**src/rtl/cpu_wb_ctrl.sv**
```systemverilog
// Writeback controller: merges single-cycle ALU results with buffered long-latency results
// onto the register-file write port, and tracks pending long-latency destinations.
`timescale 1ns/1ps
module cpu_wb_ctrl #(
    parameter int unsigned XLEN       = 32,
    parameter int unsigned IDX_W      = 5,
    parameter int unsigned GREG_COUNT = 32,
    parameter int unsigned FIFO_DEPTH = 2
) (
    input  logic                  clk,
    input  logic                  reset,
    input  logic                  alu_valid,
    input  logic [IDX_W-1:0]      alu_rd_idx,
    input  logic [XLEN-1:0]       alu_dat,
    input  logic                  lsu_valid,
    output logic                  lsu_ready,
    input  logic [IDX_W-1:0]      lsu_rd_idx,
    input  logic [XLEN-1:0]       lsu_dat,
    input  logic                  iss_valid,
    input  logic [IDX_W-1:0]      iss_rd_idx,
    output logic [GREG_COUNT-1:0] busy,
    output logic                  rd_wen,
    output logic [IDX_W-1:0]      rd_idx,
    output logic [XLEN-1:0]       rd_dat,
    output logic [15:0]           conflict_cnt
);

    localparam int unsigned PTR_W = $clog2(FIFO_DEPTH);
    localparam int unsigned CNT_W = PTR_W + 1;

    logic [IDX_W-1:0] fifo_idx [FIFO_DEPTH];
    logic [XLEN-1:0]  fifo_dat [FIFO_DEPTH];
    logic [PTR_W-1:0] wr_ptr;
    logic [PTR_W-1:0] rd_ptr;
    logic [CNT_W-1:0] count;
    logic [CNT_W-1:0] count_next;

    logic             accept;
    logic             fifo_empty;
    logic             push;
    logic             pop;
    logic             cand_valid;
    logic             cand_lsu;
    logic [IDX_W-1:0] cand_idx;
    logic [XLEN-1:0]  cand_dat;

    logic [GREG_COUNT-1:0] busy_next;
    logic [15:0]           conflict_next;

    assign accept     = lsu_valid & lsu_ready;
    assign fifo_empty = (count == '0);

    // Candidate selection: ALU first, then queued LSU results, then a direct LSU bypass.
    always_comb begin
        cand_valid = 1'b0;
        cand_lsu   = 1'b0;
        cand_idx   = '0;
        cand_dat   = '0;
        push       = 1'b0;
        pop        = 1'b0;
        if (alu_valid) begin
            cand_valid = 1'b1;
            cand_idx   = alu_rd_idx;
            cand_dat   = alu_dat;
            push       = accept;
        end else if (!fifo_empty) begin
            cand_valid = 1'b1;
            cand_lsu   = 1'b1;
            cand_idx   = fifo_idx[rd_ptr];
            cand_dat   = fifo_dat[rd_ptr];
            pop        = 1'b1;
            push       = accept;
        end else if (accept) begin
            cand_valid = 1'b1;
            cand_lsu   = 1'b1;
            cand_idx   = lsu_rd_idx;
            cand_dat   = lsu_dat;
        end
    end

    always_comb begin
        count_next = count;
        case ({push, pop})
            2'b10:   count_next = count + CNT_W'(1);
            2'b01:   count_next = count - CNT_W'(1);
            default: count_next = count;
        endcase
    end

    // Set wins over clear when the same register is re-issued as its result retires.
    always_comb begin
        busy_next = busy;
        if (cand_lsu) begin
            busy_next[cand_idx] = 1'b0;
        end
        if (iss_valid && (iss_rd_idx != '0)) begin
            busy_next[iss_rd_idx] = 1'b1;
        end
        busy_next[0] = 1'b0;
    end

    always_comb begin
        conflict_next = conflict_cnt;
        if (alu_valid && accept && (conflict_cnt != 16'hFFFF)) begin
            conflict_next = conflict_cnt + 16'd1;
        end
    end

    always_ff @(posedge clk or posedge reset) begin
        if (reset) begin
            wr_ptr       <= '0;
            rd_ptr       <= '0;
            count        <= '0;
            lsu_ready    <= 1'b1;
            busy         <= '0;
            conflict_cnt <= '0;
            rd_wen       <= 1'b0;
            rd_idx       <= '0;
            rd_dat       <= '0;
        end else begin
            if (push) begin
                wr_ptr <= wr_ptr + PTR_W'(1);
            end
            if (pop) begin
                rd_ptr <= rd_ptr + PTR_W'(1);
            end
            count        <= count_next;
            lsu_ready    <= (count_next != CNT_W'(FIFO_DEPTH));
            busy         <= busy_next;
            conflict_cnt <= conflict_next;
            // x0 candidates are consumed and still update idx/dat, but never write.
            rd_wen       <= cand_valid && (cand_idx != '0);
            if (cand_valid) begin
                rd_idx <= cand_idx;
                rd_dat <= cand_dat;
            end
        end
    end

    // Payload storage needs no reset; occupancy is tracked by the pointers.
    always_ff @(posedge clk) begin
        if (push) begin
            fifo_idx[wr_ptr] <= lsu_rd_idx;
            fifo_dat[wr_ptr] <= lsu_dat;
        end
    end

endmodule

```
**config.mk**
```make
export PLATFORM = ihp-sg13g2
export DESIGN_NAME = cpu_wb_ctrl
export DESIGN_NICKNAME = d
export VERILOG_FILES = /design/src/rtl/cpu_wb_ctrl.sv
export SDC_FILE = /design/constraint.sdc
export NUM_CORES = 1
export LEC_CHECK = 0
export CORE_ASPECT_RATIO = 1.1
export CORE_MARGIN = 20
export CORE_UTILIZATION = 56
export CTS_CLUSTER_SIZE = 8
export DETAILED_ROUTE_END_ITERATION = 8
export DONT_BUFFER_PORTS = 1
export PLACE_DENSITY = 0.78
export SLEW_MARGIN = 40
export SYNTH_ARGS = -nofsm -noshare
export SYNTH_HDL_FRONTEND = slang
export SYNTH_SLANG_ARGS = --single-unit
```
**constraint.sdc**
```tcl
create_clock -name clk -period 1.73 [get_ports clk]
set_clock_uncertainty 0.1 [all_clocks]
set_input_delay 0 -clock clk [delete_from_list [all_inputs] [get_ports clk]]
set_output_delay 0 -clock clk [all_outputs]
set_load 0.05 [all_outputs]
```
After elaboration in Yosys (flattened, before gate mapping)
Memory sizes are Yosys's and may differ from the RTL's. Index checks and enable logic that the tools add are counted.

$add $sub $neg: 5. Order comparisons: 4. Equality and inequality tests: 4. Mux-type cells: 23. Bitwise operators: 4. Reductions and logical operators: 9.

Operator list (count): 32-bit 2-to-1 mux (5); 32-bit AND (1); 32-bit NOT (1); 32-bit OR (1); 16-bit by 1-bit adder with 16-bit output (second input constant) (1); 16-bit != test (second input constant) (1); 5-bit 2-to-1 mux (3); 5-bit by 6-bit < comparator with 1-bit output (second input constant) (2); 1-bit 2-to-1 mux (12); 1-bit demux with 5-bit select (2); 5-bit by 1-bit >= comparator with 1-bit output (second input constant) (2); 5-bit nonzero test (2); 1-bit logical AND (6); 2-bit one-hot mux with 2 select lines (1); 1-bit adder (second input constant) (2); 2-bit by 1-bit adder with 2-bit output (second input constant) (1); 2-bit by 1-bit == test with 1-bit output (second input constant) (1); 2-bit == test (second input constant) (1); 2-bit zero test (1); 2-bit != test (second input constant) (1); 2-bit by 1-bit subtractor with 2-bit output (second input constant) (1); 1-bit AND (1).

Register bits after elaboration: 90. Bits in writable memories: 74. Input bits: 84. Output and inout bits: 87. Word-level logic and storage cells: 60. Memories: 2.

Memory list: fifo_dat (words 2, width 32, read ports 1, clocked after memory_dff 0, wr ports 1, RTL line 32) `logic [XLEN-1:0] fifo_dat [FIFO_DEPTH];`; fifo_idx (words 2, width 5, read ports 1, clocked after memory_dff 0, wr ports 1, RTL line 31) `logic [IDX_W-1:0] fifo_idx [FIFO_DEPTH];`.

Depth between registers and ports, before layout
Gate-level depths: netlist (run 1).

Word-level depth: 13. Depth in mapped cells: 10. Gate-level depth less buffers: 6.

Worst setup path after synthesis (run 1)
No wires, ideal clock.

Path type: register to register. From: register conflict_cnt[0]. To: register conflict_cnt[10]. Setup time: 130 ps. Data arrival time: 1209 ps. Data required time: 1500 ps. Slack: 291 ps. Cell stages (with the launch flop): 7. Path buffers: 0. Period minus slack after synthesis: 1439 ps. Cell sequence: dfrbpq_1 and3_1 and4_1 nand3_1 a21oi_1 nand4_1 xnor2_1.

Cells in the longest elaborated chain, start to end: 2. Elaborated cells on any way between the ends: 3. Classes of those cells: add/sub: 1; eq/ne: 1; reduce/logical: 1.

RTL lines: start: declaration (RTL line 25) `output logic [15:0] conflict_cnt`; start signal: assignment (RTL line 130) `conflict_cnt <= conflict_next;`; branches (longest 2 deep; another with 16-bit by 1-bit adder with 16-bit output).

Parallel ways; which one is timed is not known. A chain may end at the register's enable or synchronous reset.

Worst setup path after layout (run 1)
From: register rd_ptr. To: register rd_dat[8].

Cells in the longest elaborated chain, start to end: 3.

RTL lines: start: declaration (RTL line 34) `logic [PTR_W-1:0] rd_ptr;`; start signal: assignment (RTL line 125) `rd_ptr <= rd_ptr + PTR_W'(1);`; memory read 2 x 32 bit; 32-bit 2-to-1 mux (RTL line 66) `end else if (!fifo_empty) begin`; 32-bit 2-to-1 mux (RTL line 61) `if (alu_valid) begin`; end signal: assignment (RTL line 135) `rd_dat <= cand_dat;`; end: declaration (RTL line 24) `output logic [XLEN-1:0] rd_dat,`.

No other way between the ends.

==> run metrics, run 1 <==
setup violators final 0; status complete, but fails checks; VDD IR-drop max ~6.4 mV; Place WS about 0.11 ns; share of layout cells above drive strength 1 7.588%; largest net degree at the start of global routing 46; GPL Wtd Cong 0.5633; synthesis-to-finish area growth 29.97%; post-route ant nets 0; final design utilization 75.54%; Clock transition at path regs 0.03 ns; CP Class flip-flop to flip-flop; Netlist cell types 29; Mapped Cells 693; GR Overflow Total 0; # diodes 0; Metal4 WL between 1000 and 1500 um; TritonCTS Sinks between 150 and 200; CP Capture Type flip-flop; total CTS buffers between 40 and 50; Critical Path AT roughly 1.8 ns; worst reg2reg setup slack 0.08 ns; XOR/XNOR Fraction of Synth Area 1.686%; hold depth 3; drt first-iter violations around 370; Yosys reg bits roughly 160; Syn. warnings 1; io pins 171; Worst R2R End rd_dat[8]; FF/Latch Area roughly 8000 um^2; DRT Pass-1 Iters 4; RSZ-0062 raised after global routing true; FP Rows 42; Final Worst Setup Slack approximately 0.076 ns; Slew @ Worst Pin roughly 0.42 ns; core box area 23700 um^2; Starting Density about 58%; DP Wirelength 21800 um; fmax 604.6 MHz; Startpoint Class flip-flop; Bufs on Longest Clock Path 3; max-fanout violation count 1; largest family of logic cells by synthesized area compound AO/OA/AOI/OAI gates; Post-Syn Area 13770 um^2; critical path peak fanout 8; register area share after synthesis 58.32%; Die Area roughly 39000 um^2; filler cell count ~870; cell leakage power approximately 530 nW; Slew HR 83.29%; post-synthesis mux area share 13.04%; failing checks hold timing, fanout limit; fin. max-slew vios 0; initial antenna violation count 0; worst-skew pair later-pin latency ~0.37 ns; post-DR vias/cell around 6.5; per-cell routed wire length about 33 um; WP data required approximately 1.9 ns; R2R cell count 8; fin crit period approximately 1.7 ns; total global-route track usage ~11%; number of port buffers 0; CTS tree done; DRC 0; PD cells ~960 nW/um^2; first-pass GRT wire length slightly below 50000 um; # Taps 0; worst min path class input port to flip-flop; HP Start alu_valid; Metal2 wire length ~17000 um; Avg Inst Size Synth approximately 20 um^2; Vias between 6000 and 7000; final hold vios 23; chip width approximately 190 um; area of the multi-input gates between 5000 and 6000 um^2; reg2reg start rd_ptr; compound-cell area share of the yosys netlist 13.22%; post-route clock period utilization 95.61%; Hold WS -0.2781 ns; nets@finish 1044; number of global-route vias before repair ~6500; CTS root buf buf_8; die height ~200 um; routed wire length between 30000 and 40000 um; H-tree depth 5; routed wl Metal3 13210 um; simple-gate portion of the synthesized area between 8 and 9%; max cap viols 0; Worst Hold Path EP rd_dat[11]
==> stage by stage <==
| step | std cells | hold WS, ns | instance area [um^2] | total power, W | TNS, ns |
|---|---|---|---|---|---|
| after floorplan | 766 | 0.02405 | 14310 | 0.01176 | 0 |
| after global placement | 798 | 0.03117 | 14540 | 0.01253 | 0 |
| after detailed placement | 798 | 0.03144 | 14540 | 0.01269 | 0 |
| after CTS | 955 | -0.2687 | 17760 | 0.01697 | 0 |
| after global routing | 962 | -0.2420 | 17900 | 0.01772 | -0.008172 |
| final | 962 | -0.2781 | 17900 | 0.01710 | 0 |
==> state kept, by name (all words and copies together) (netlist names), 2 cells and up <==
name / cells
fifo_dat: 64
rd_dat: 32
busy: 31
conflict_cnt: 16
fifo_idx: 10
rd_idx: 5
count: 2
==> per-layer routing <==
metal	part of all wire [%]	up-vias	global-route usage (%)
Metal5	0	-	0
Metal1	-	3036	-
Metal3	41	247	15.80
Metal4	4.3	0	0.3453
Metal2	54	2995	29.35
==> report_power, final <==
group	internal, W	total, W	switching (W)
Combinational	0.00183	0.00353	0.00170
Sequential	0.00753	0.00957	0.00204
Clock	0.00275	0.00400	0.00125
==> final cells by class <==
class                   instances  area share, %
clock inverters                 4         0.1216
clock buffers                  49          8.402
inverters                      49          1.500
flip-flops and latches        164          44.89
repair buffers                193          13.94
multi-input cells             428          28.11
tie cells                      75          3.040
==> worst max-delay path, cell delays in order, from the launching register on <==
cell and delay (ns):
dfrbpq_1 0.29, buf_2 0.20, buf_1 0.15, nor2b_1 0.05, a21oi_1 0.07, nor2_1 0.05, a221oi_1 0.13, dlygate4sd3_1 0.43
a21oi_1 0.06
==> how the worst max path moves through the flow <==
stage / from / endpoint / slack, ns / cells after the start
6_report: rd_ptr / rd_dat[8] / 0.08 / 8
5_1_grt: rd_ptr / rd_dat[8] / -0.008 / 8
4_1_cts: count[0] / rd_dat[31] / 0.05 / 8
3_5_place_dp: count[0] / busy[24] / 0.11 / 7
3_3_place_gp: rd_ptr / rd_dat[4] / 0.18 / 9
2_1_floorplan: conflict_cnt[0] / conflict_cnt[10] / 0.29 / 6
==> cell usage after synthesis, drive strengths merged <==
master | count | area share (%)
a21o | 4 | 0.37
a21oi | 68 | 4.5
a221oi | 35 | 3.7
a22oi | 1 | 0.079
and2 | 6 | 0.40
and3 | 4 | 0.37
and4 | 2 | 0.21
buf | 50 | 3.2
dfrbpq | 164 | 58
inv | 49 | 1.9
mux2 | 99 | 13
nand2 | 25 | 1.3
nand2b | 5 | 0.33
nand3 | 28 | 1.8
nand4 | 6 | 0.47
nor2 | 35 | 1.8
nor2b | 17 | 1.1
nor3 | 3 | 0.20
nor4 | 1 | 0.16
o21ai | 70 | 4.6
or2 | 3 | 0.20
tiehi | 1 | 0.053
tielo | 1 | 0.053
xnor2 | 11 | 1.2
xor2 | 5 | 0.53
==> logic make-up (layout without fill, tap and decap cells) <==
family / Yosys count / count (layout)
AOI/OAI and AO/OA: 178 / 178
DFF: 164 / 164
and+or+nand+nor: 135 / 135
muxes: 99 / 99
buffers and inverters: 99 / 295
xor gates and xnor gates: 16 / 16
other: 2 / 75
==> cells in the final DEF (no fill, tap or decap), drive strengths merged, types with 2 or more instances in the layout <==
cell	n
nor2	35
dlygate4sd3	107
mux2	99
tiehi	74
inv	53
dfrbpq	164
nor3	3
nand3	28
and3	4
or2	3
nand2	25
and4	2
xor2	5
buf	134
nor2b	17
a221oi	35
nand2b	5
and2	6
nand4	6
o21ai	70
a21o	4
xnor2	11
a21oi	68
==> repair_timing <==
action,CTS,global route
hold buffers,104,4
setup endpoints to repair,0,36
gates resized for setup,0,10
setup buffers,0,4
endpoints found under the hold margin,174,33
(Power assumes the default switching activity.)
==> run 2, diff against run 1 <==
--- a/config.mk
+++ b/config.mk
@@ -7,12 +7,13 @@
 export LEC_CHECK = 0
 export CORE_ASPECT_RATIO = 1.1
 export CORE_MARGIN = 20
-export CORE_UTILIZATION = 56
+export CORE_UTILIZATION = 62
+export CTS_BUF_LIST = sg13g2_buf_4 sg13g2_buf_8 sg13g2_buf_16
 export CTS_CLUSTER_SIZE = 8
 export DETAILED_ROUTE_END_ITERATION = 8
 export DONT_BUFFER_PORTS = 1
-export PLACE_DENSITY = 0.78
-export SLEW_MARGIN = 40
+export PLACE_DENSITY = 0.82
+export SLEW_MARGIN = 25
 export SYNTH_ARGS = -nofsm -noshare
 export SYNTH_HDL_FRONTEND = slang
 export SYNTH_SLANG_ARGS = --single-unit
==> constraint.sdc (replaced) <==
create_clock -name clk -period 1.6 [get_ports clk]
set_clock_uncertainty 0.1 [all_clocks]
set_input_delay 0 -clock clk [delete_from_list [all_inputs] [get_ports clk]]
set_output_delay 0 -clock clk [all_outputs]
set_load 0.05 [all_outputs]
==> run metrics, run 2 (same netlist as run 1, synthesis figures left out) <==
nets@finish 1036; number of port buffers 0; H-tree depth 5; failing checks hold timing, fanout limit; setup TNS 0 ns; Slew @ Worst Pin 0.3172 ns; routed wire length about 33000 um; switching share of power between 20% and 30%; worst min path class input port to flip-flop; number of flip-flops in the largest register 64; first-pass GRT wire length ~49000 um; setup violators final 0; biggest regs fifo_dat (64), rd_dat (32), busy (31); total global-route track usage a little under an eighth; worst path cell trace or2_1 -> buf_2 -> nand3_1 -> o21ai_1 -> nand3_1 -> o21ai_1 -> o21ai_1; post-route ant nets 0; GR Overflow Total 0; GPL Wtd Cong roughly 0.57; CP Class flip-flop to flip-flop; core box area around 21000 um^2; largest net degree at the start of global routing 46; Slew HR around 87%; register share of total power 56.1%; Hold WS -0.2796 ns; Clock transition at path regs roughly 0.030 ns; CTS root buf buf_8; filler cell count around 650; max-fanout violation count 1; final design utilization between 80% and 90%; Gate power share approximately 20%; CP max stage delay between 0.2 and 0.25 ns; Clock Power Share about a quarter; Die Area 35760 um^2; FF/Latch Area 8041 um^2; share of layout cells above drive strength 1 ~9.6%; final instance area around 18000 um^2; post-DR vias/cell slightly below 7; # Taps 0; chip width around 180 um; most numerous cell on the critical path o21ai_1; synthesis-to-finish area growth 28.62%; CP Capture Type flip-flop; Largest Register fifo_dat; number of global-route vias before repair roughly 6400; Pint 0.01301 W; post-route clock period utilization 97.98%; FP Rows 40; Critical Path AT between 1.5 and 2 ns; PD cells ~1000 nW/um^2; Bufs on Longest Clock Path 3; WP data required 1.73 ns; fmax about 640 MHz; cell leakage power around 400 nW; # diodes 0; per-cell routed wire length between 30 and 40 um; TritonCTS Sinks between 150 and 200; Switch Pwr 0.005458 W; initial antenna violation count 0; most frequent cells in the layout dfrbpq_1, mux2_1, dlygate4sd3_1, tiehi, o21ai_1; Startpoint Class flip-flop; io pins 171; Vias between 6000 and 7000; final hold vios 43; DRC 0; DP Wirelength roughly 22000 um; max cap viols 0; area of placed instances ~15000 um^2; status complete, but fails checks; Design Power approximately 0.018 W; CTS tree done; critical path peak fanout 7; drt first-iter violations just over 500; DRT Pass-1 Iters 5; die height 196.3 um; CP max stage cell o21ai_1; fin crit period between 1.5 and 2 ns; commonest non-fill, non-tap cell in the layout dfrbpq_1; worst-skew pair later-pin latency 0.37 ns; total CTS buffers 49; fin. max-slew vios 0; area of the multi-input gates a little over 5000 um^2; VDD IR-drop max ~20 mV; Starting Density roughly 64%
[run 2: cell count changes in the layout (fill, tap and decap cells not counted), moves of 2 or more]
cell and delta:
nand2_1 -2, dfrbpq_1 -3, buf_8 -3, buf_2 +15, nand2_2 +2, dfrbpq_2 +3
buf_1 -6, dlygate4sd3_1 -13
[run 2: timing repair]
item                                   CTS  global route
pin swaps                                1             7
setup buffers                            0             8
resized for setup                        0            19
setup endpoints to repair                1            62
hold buffers                            89             6
endpoints found under the hold margin  175            37
[run 2: power by group through the flow]
stage,sequential [W],clock [W],combinational [W]
after CTS,0.0104,0.00433,0.00360
after global routing,0.0105,0.00453,0.00408
after detailed placement,0.0104,0,0.00332
final,0.0104,0.00433,0.00378
after floorplan,0.0101,0,0.00261
after global placement,0.0103,0,0.00319
[run 2: stage by stage]
stage                     instances  hold WS (ns)  setup slack [ns]
after floorplan                 766       0.02405            0.1610
after global placement          799       0.03228           0.07873
after detailed placement        799       0.03167           0.02329
after CTS                       941       -0.2923          0.004394
after global routing            954       -0.2722          -0.03585
final                           954       -0.2796           0.03238
[run 2: worst max-delay path, delay by kind of cell, from the launching register on]
family                 cells  cell delay, ns
DFF                        1            0.22
AOI/OAI and AO/OA          3            0.47
buffers and inverters      1            0.13
and+or+nand+nor            3            0.52
[run 2: area by class of cell]
| class | count | area share [%] |
|---|---|---|
| Clock inverter | 4 | 0.1229 |
| Sequential cell | 164 | 45.39 |
| Clock buffer | 49 | 8.490 |
| Multi-Input combinational cell | 428 | 28.49 |
| Tie cell | 75 | 3.072 |
| Timing Repair Buffer | 185 | 12.92 |
| Inverter | 49 | 1.516 |
[run 2: worst paths after layout]
kind | start | to | slack (ns) | depth (start not counted)
setup reg to reg | count[0] | busy[19] | 0.03 | 7
setup / recovery | count[0] | busy[19] | 0.03 | 7
hold reg to reg | fifo_idx[1][1] | fifo_idx[1][1] | 0.19 | 2
max in group asynchronous | reset | busy[30] | 0.68 | 4
min in group asynchronous | reset | rd_idx[3] | 0.15 | 2
hold / removal | alu_valid | rd_dat[18] | -0.28 | 3
[run 2: routing by layer]
metal	vias to the layer above	wire, um	part of all wire (%)	global-route usage, %
Metal5	-	30	0.092	0
Metal4	8	2186	6.7	0.3493
Metal3	391	13150	40	17.18
Metal2	3108	17230	53	31.95
Metal1	3031	-	-	-
==> run 3, diff against run 2 <==
--- a/config.mk
+++ b/config.mk
@@ -5,14 +5,14 @@
 export SDC_FILE = /design/constraint.sdc
 export NUM_CORES = 1
 export LEC_CHECK = 0
+export ABC_AREA = 1
 export CORE_ASPECT_RATIO = 1.1
 export CORE_MARGIN = 20
-export CORE_UTILIZATION = 62
+export CORE_UTILIZATION = 35
 export CTS_BUF_LIST = sg13g2_buf_4 sg13g2_buf_8 sg13g2_buf_16
 export CTS_CLUSTER_SIZE = 8
 export DETAILED_ROUTE_END_ITERATION = 8
 export DONT_BUFFER_PORTS = 1
-export PLACE_DENSITY = 0.82
 export SLEW_MARGIN = 25
 export SYNTH_ARGS = -nofsm -noshare
 export SYNTH_HDL_FRONTEND = slang
==> run metrics, run 3 <==
Synth area leader dfrbpq_1; worst reg2reg setup slack a little under 0.07 ns; share of layout cells above drive strength 1 11.03%; CP Class flip-flop to flip-flop; Die Area approximately 57000 um^2; setup TNS 0 ns; Clock transition at path regs 0.03 ns; WP data required about 1.8 ns; reg2reg start conflict_cnt[1]; routed wire length roughly 33000 um; setup violators final 0; post-route ant nets 0; DRC 0; Design Power 0.01731 W; die height roughly 250 um; chip width 229.6 um; Bufs on Longest Clock Path 3; post-DR vias/cell ~5.8; critical path peak fanout 7; initial antenna violation count 0; CP Capture Type flip-flop; Syn. warnings 1; worst min path class input port to flip-flop; TritonCTS Sinks 164; Post-Syn Area roughly 14000 um^2; hold depth 3; Netlist cell types 26; nets@finish roughly 1200; switching share of power roughly 30%; area of the multi-input gates between 5000 and 6000 um^2; max-fanout violation count 1; Startpoint Class flip-flop; fmax approximately 650 MHz; Worst Hold Path EP rd_dat[1]; failing checks fanout limit; worst path cell trace nand2_2 -> nor3_2 -> nand4_1 -> nor3_2 -> nand3_1 -> nor3_2 -> nand3_1 -> buf_4 -> buf_1 -> nand3_1 -> nand2_2; register area share after synthesis 58.03%; drt first-iter violations a little over 400; fin. max-slew vios 0; largest net degree at the start of global routing 29; # Taps 0; Main synth FF type dfrbpq_1; CP max stage cell dfrbpq_2; register share of total power between 50% and 60%; share of the synthesized area in the top cell type between 50% and 60%; number of port buffers 0; R2R cell count 11; filler cell count 2228; Slew HR 87.65%; # diodes 0; Hold WS around 0.035 ns; Vias 6766; io pins approximately 170; FF/Latch Area 8041 um^2; GPL Wtd Cong approximately 0.54; commonest non-fill, non-tap cell in the layout nand2_1; post-route clock period utilization between 90% and 100%; Mapped Cells 850; most frequent cells in the layout nand2_1, dfrbpq_1, o21ai_1, dlygate4sd3_1, buf_1; first-pass GRT wire length about 50000 um; Largest Register fifo_dat; number of global-route vias before repair 6772; DP Wirelength 23560 um; number of flip-flops in the largest register 64; per-cell routed wire length between 20 and 30 um; Avg Inst Size Synth between 15 and 20 um^2; CTS tree done; total global-route track usage approximately 7.5%; Pint around 0.012 W; Gate power share 17.7%; CP max stage delay ~0.19 ns; DRT Pass-1 Iters 5; CTS root buf buf_8; fin crit period about 1.5 ns; top-count cell post-synth nand2_1; ranking of synthesized cells by area dfrbpq_1, nand2_1, o21ai_1; FP Rows 54; Clock Power Share 25.4%; core box area between 30000 and 40000 um^2; GR Overflow Total 0; synthesis-to-finish area growth 32.73%; PD cells ~940 nW/um^2; RSZ-0062 raised after global routing true; worst-skew pair later-pin latency approximately 0.37 ns; Worst R2R End conflict_cnt[6]; Switch Pwr between 0.005 and 0.006 W; Yosys reg bits 164; H-tree depth 5; Critical Path AT around 1.7 ns; max cap viols 0; Starting Density 35.86%; HP Start alu_dat[1]; cell leakage power ~1400 nW; top post-synthesis cells by count nand2_1, dfrbpq_1, o21ai_1; final hold vios 0; biggest regs fifo_dat (64), rd_dat (32), busy (31); total CTS buffers 49; VDD IR-drop max between 15 and 20 mV; Slew @ Worst Pin around 0.31 ns; status complete, but fails checks
==> run 3: cells by family after synthesis <==
kind of cell	count (synthesis)	share of synthesized area, %
AO/OA/AOI/OAI	218	15.54
AND/OR/NAND/NOR	333	19.28
flip-flops	164	58.03
XOR/XNOR	10	1.049
multiplexers	2	0.2621
other	2	0.1049
buffers and inverters	121	5.727
==> run 3: worst max path at each step <==
stage	start	to	slack [ns]	depth (start not counted)
floorplan	conflict_cnt[1]	conflict_cnt[4]	-0.25	12
global placement	lsu_ready	fifo_dat[0][4]	0.05	8
detailed placement	count[0]	busy[24]	-0.02	10
CTS	lsu_ready	fifo_dat[0][4]	0.01	8
global route	conflict_cnt[1]	conflict_cnt[6]	-0.05	11
finish	conflict_cnt[1]	conflict_cnt[6]	0.07	11
==> run 3: area by class of cell <==
type	instances	share of cell area, %
flip-flops and latches	164	43.76
inverters	68	2.084
multi-input cells	563	27.57
clock inverters	5	0.1481
clock buffers	49	8.186
repair buffers	236	15.29
tie cells	75	2.962
==> run 3: worst max-delay path, delay by kind of cell (launching register included) <==
family / cells / cell delay [ns]
DFF: 1 / 0.19
buffers and inverters: 2 / 0.23
and+or+nand+nor: 9 / 0.90
==> run 3: metrics by stage <==
step / cells / setup slack, ns / instance area [um^2] / util, %
2_1_floorplan: 923 / -0.2452 / 14380 / -
3_3_place_gp: 984 / 0.05086 / 14860 / 38.49
3_5_place_dp: 984 / -0.01932 / 14860 / 38.49
4_1_cts: 1143 / 0.01113 / 18110 / 46.92
5_1_grt: 1160 / -0.05098 / 18370 / 47.60
6_report: 1160 / 0.06790 / 18370 / 47.60
==> run 3: timing repair <==
| item | in CTS | in global routing |
|---|---|---|
| gates resized for setup | 2 | 26 |
| hold buffers | 105 | 1 |
| pin swaps | 0 | 8 |
| endpoints found under the hold margin | 168 | 1 |
| setup buffers | 0 | 13 |
| setup endpoints to repair | 6 | 121 |
==> run 3: power by group through the flow <==
stage                     clock (W)  combinational [W]  sequential [W]
after CTS                   0.00443            0.00294         0.00987
after global routing        0.00463            0.00346          0.0100
final                       0.00439            0.00307         0.00985
after detailed placement          0            0.00265         0.00991
after floorplan                   0            0.00186         0.00967
after global placement            0            0.00260         0.00989
==> run 3: routing by layer <==
layer | routed length, um | global-route usage (%) | vias to the layer above
Metal5 | 0 | 0 | -
Metal4 | 796 | 0.1369 | 0
Metal3 | 15100 | 12.20 | 135
Metal2 | 17260 | 18.26 | 3127
Metal1 | - | - | 3504
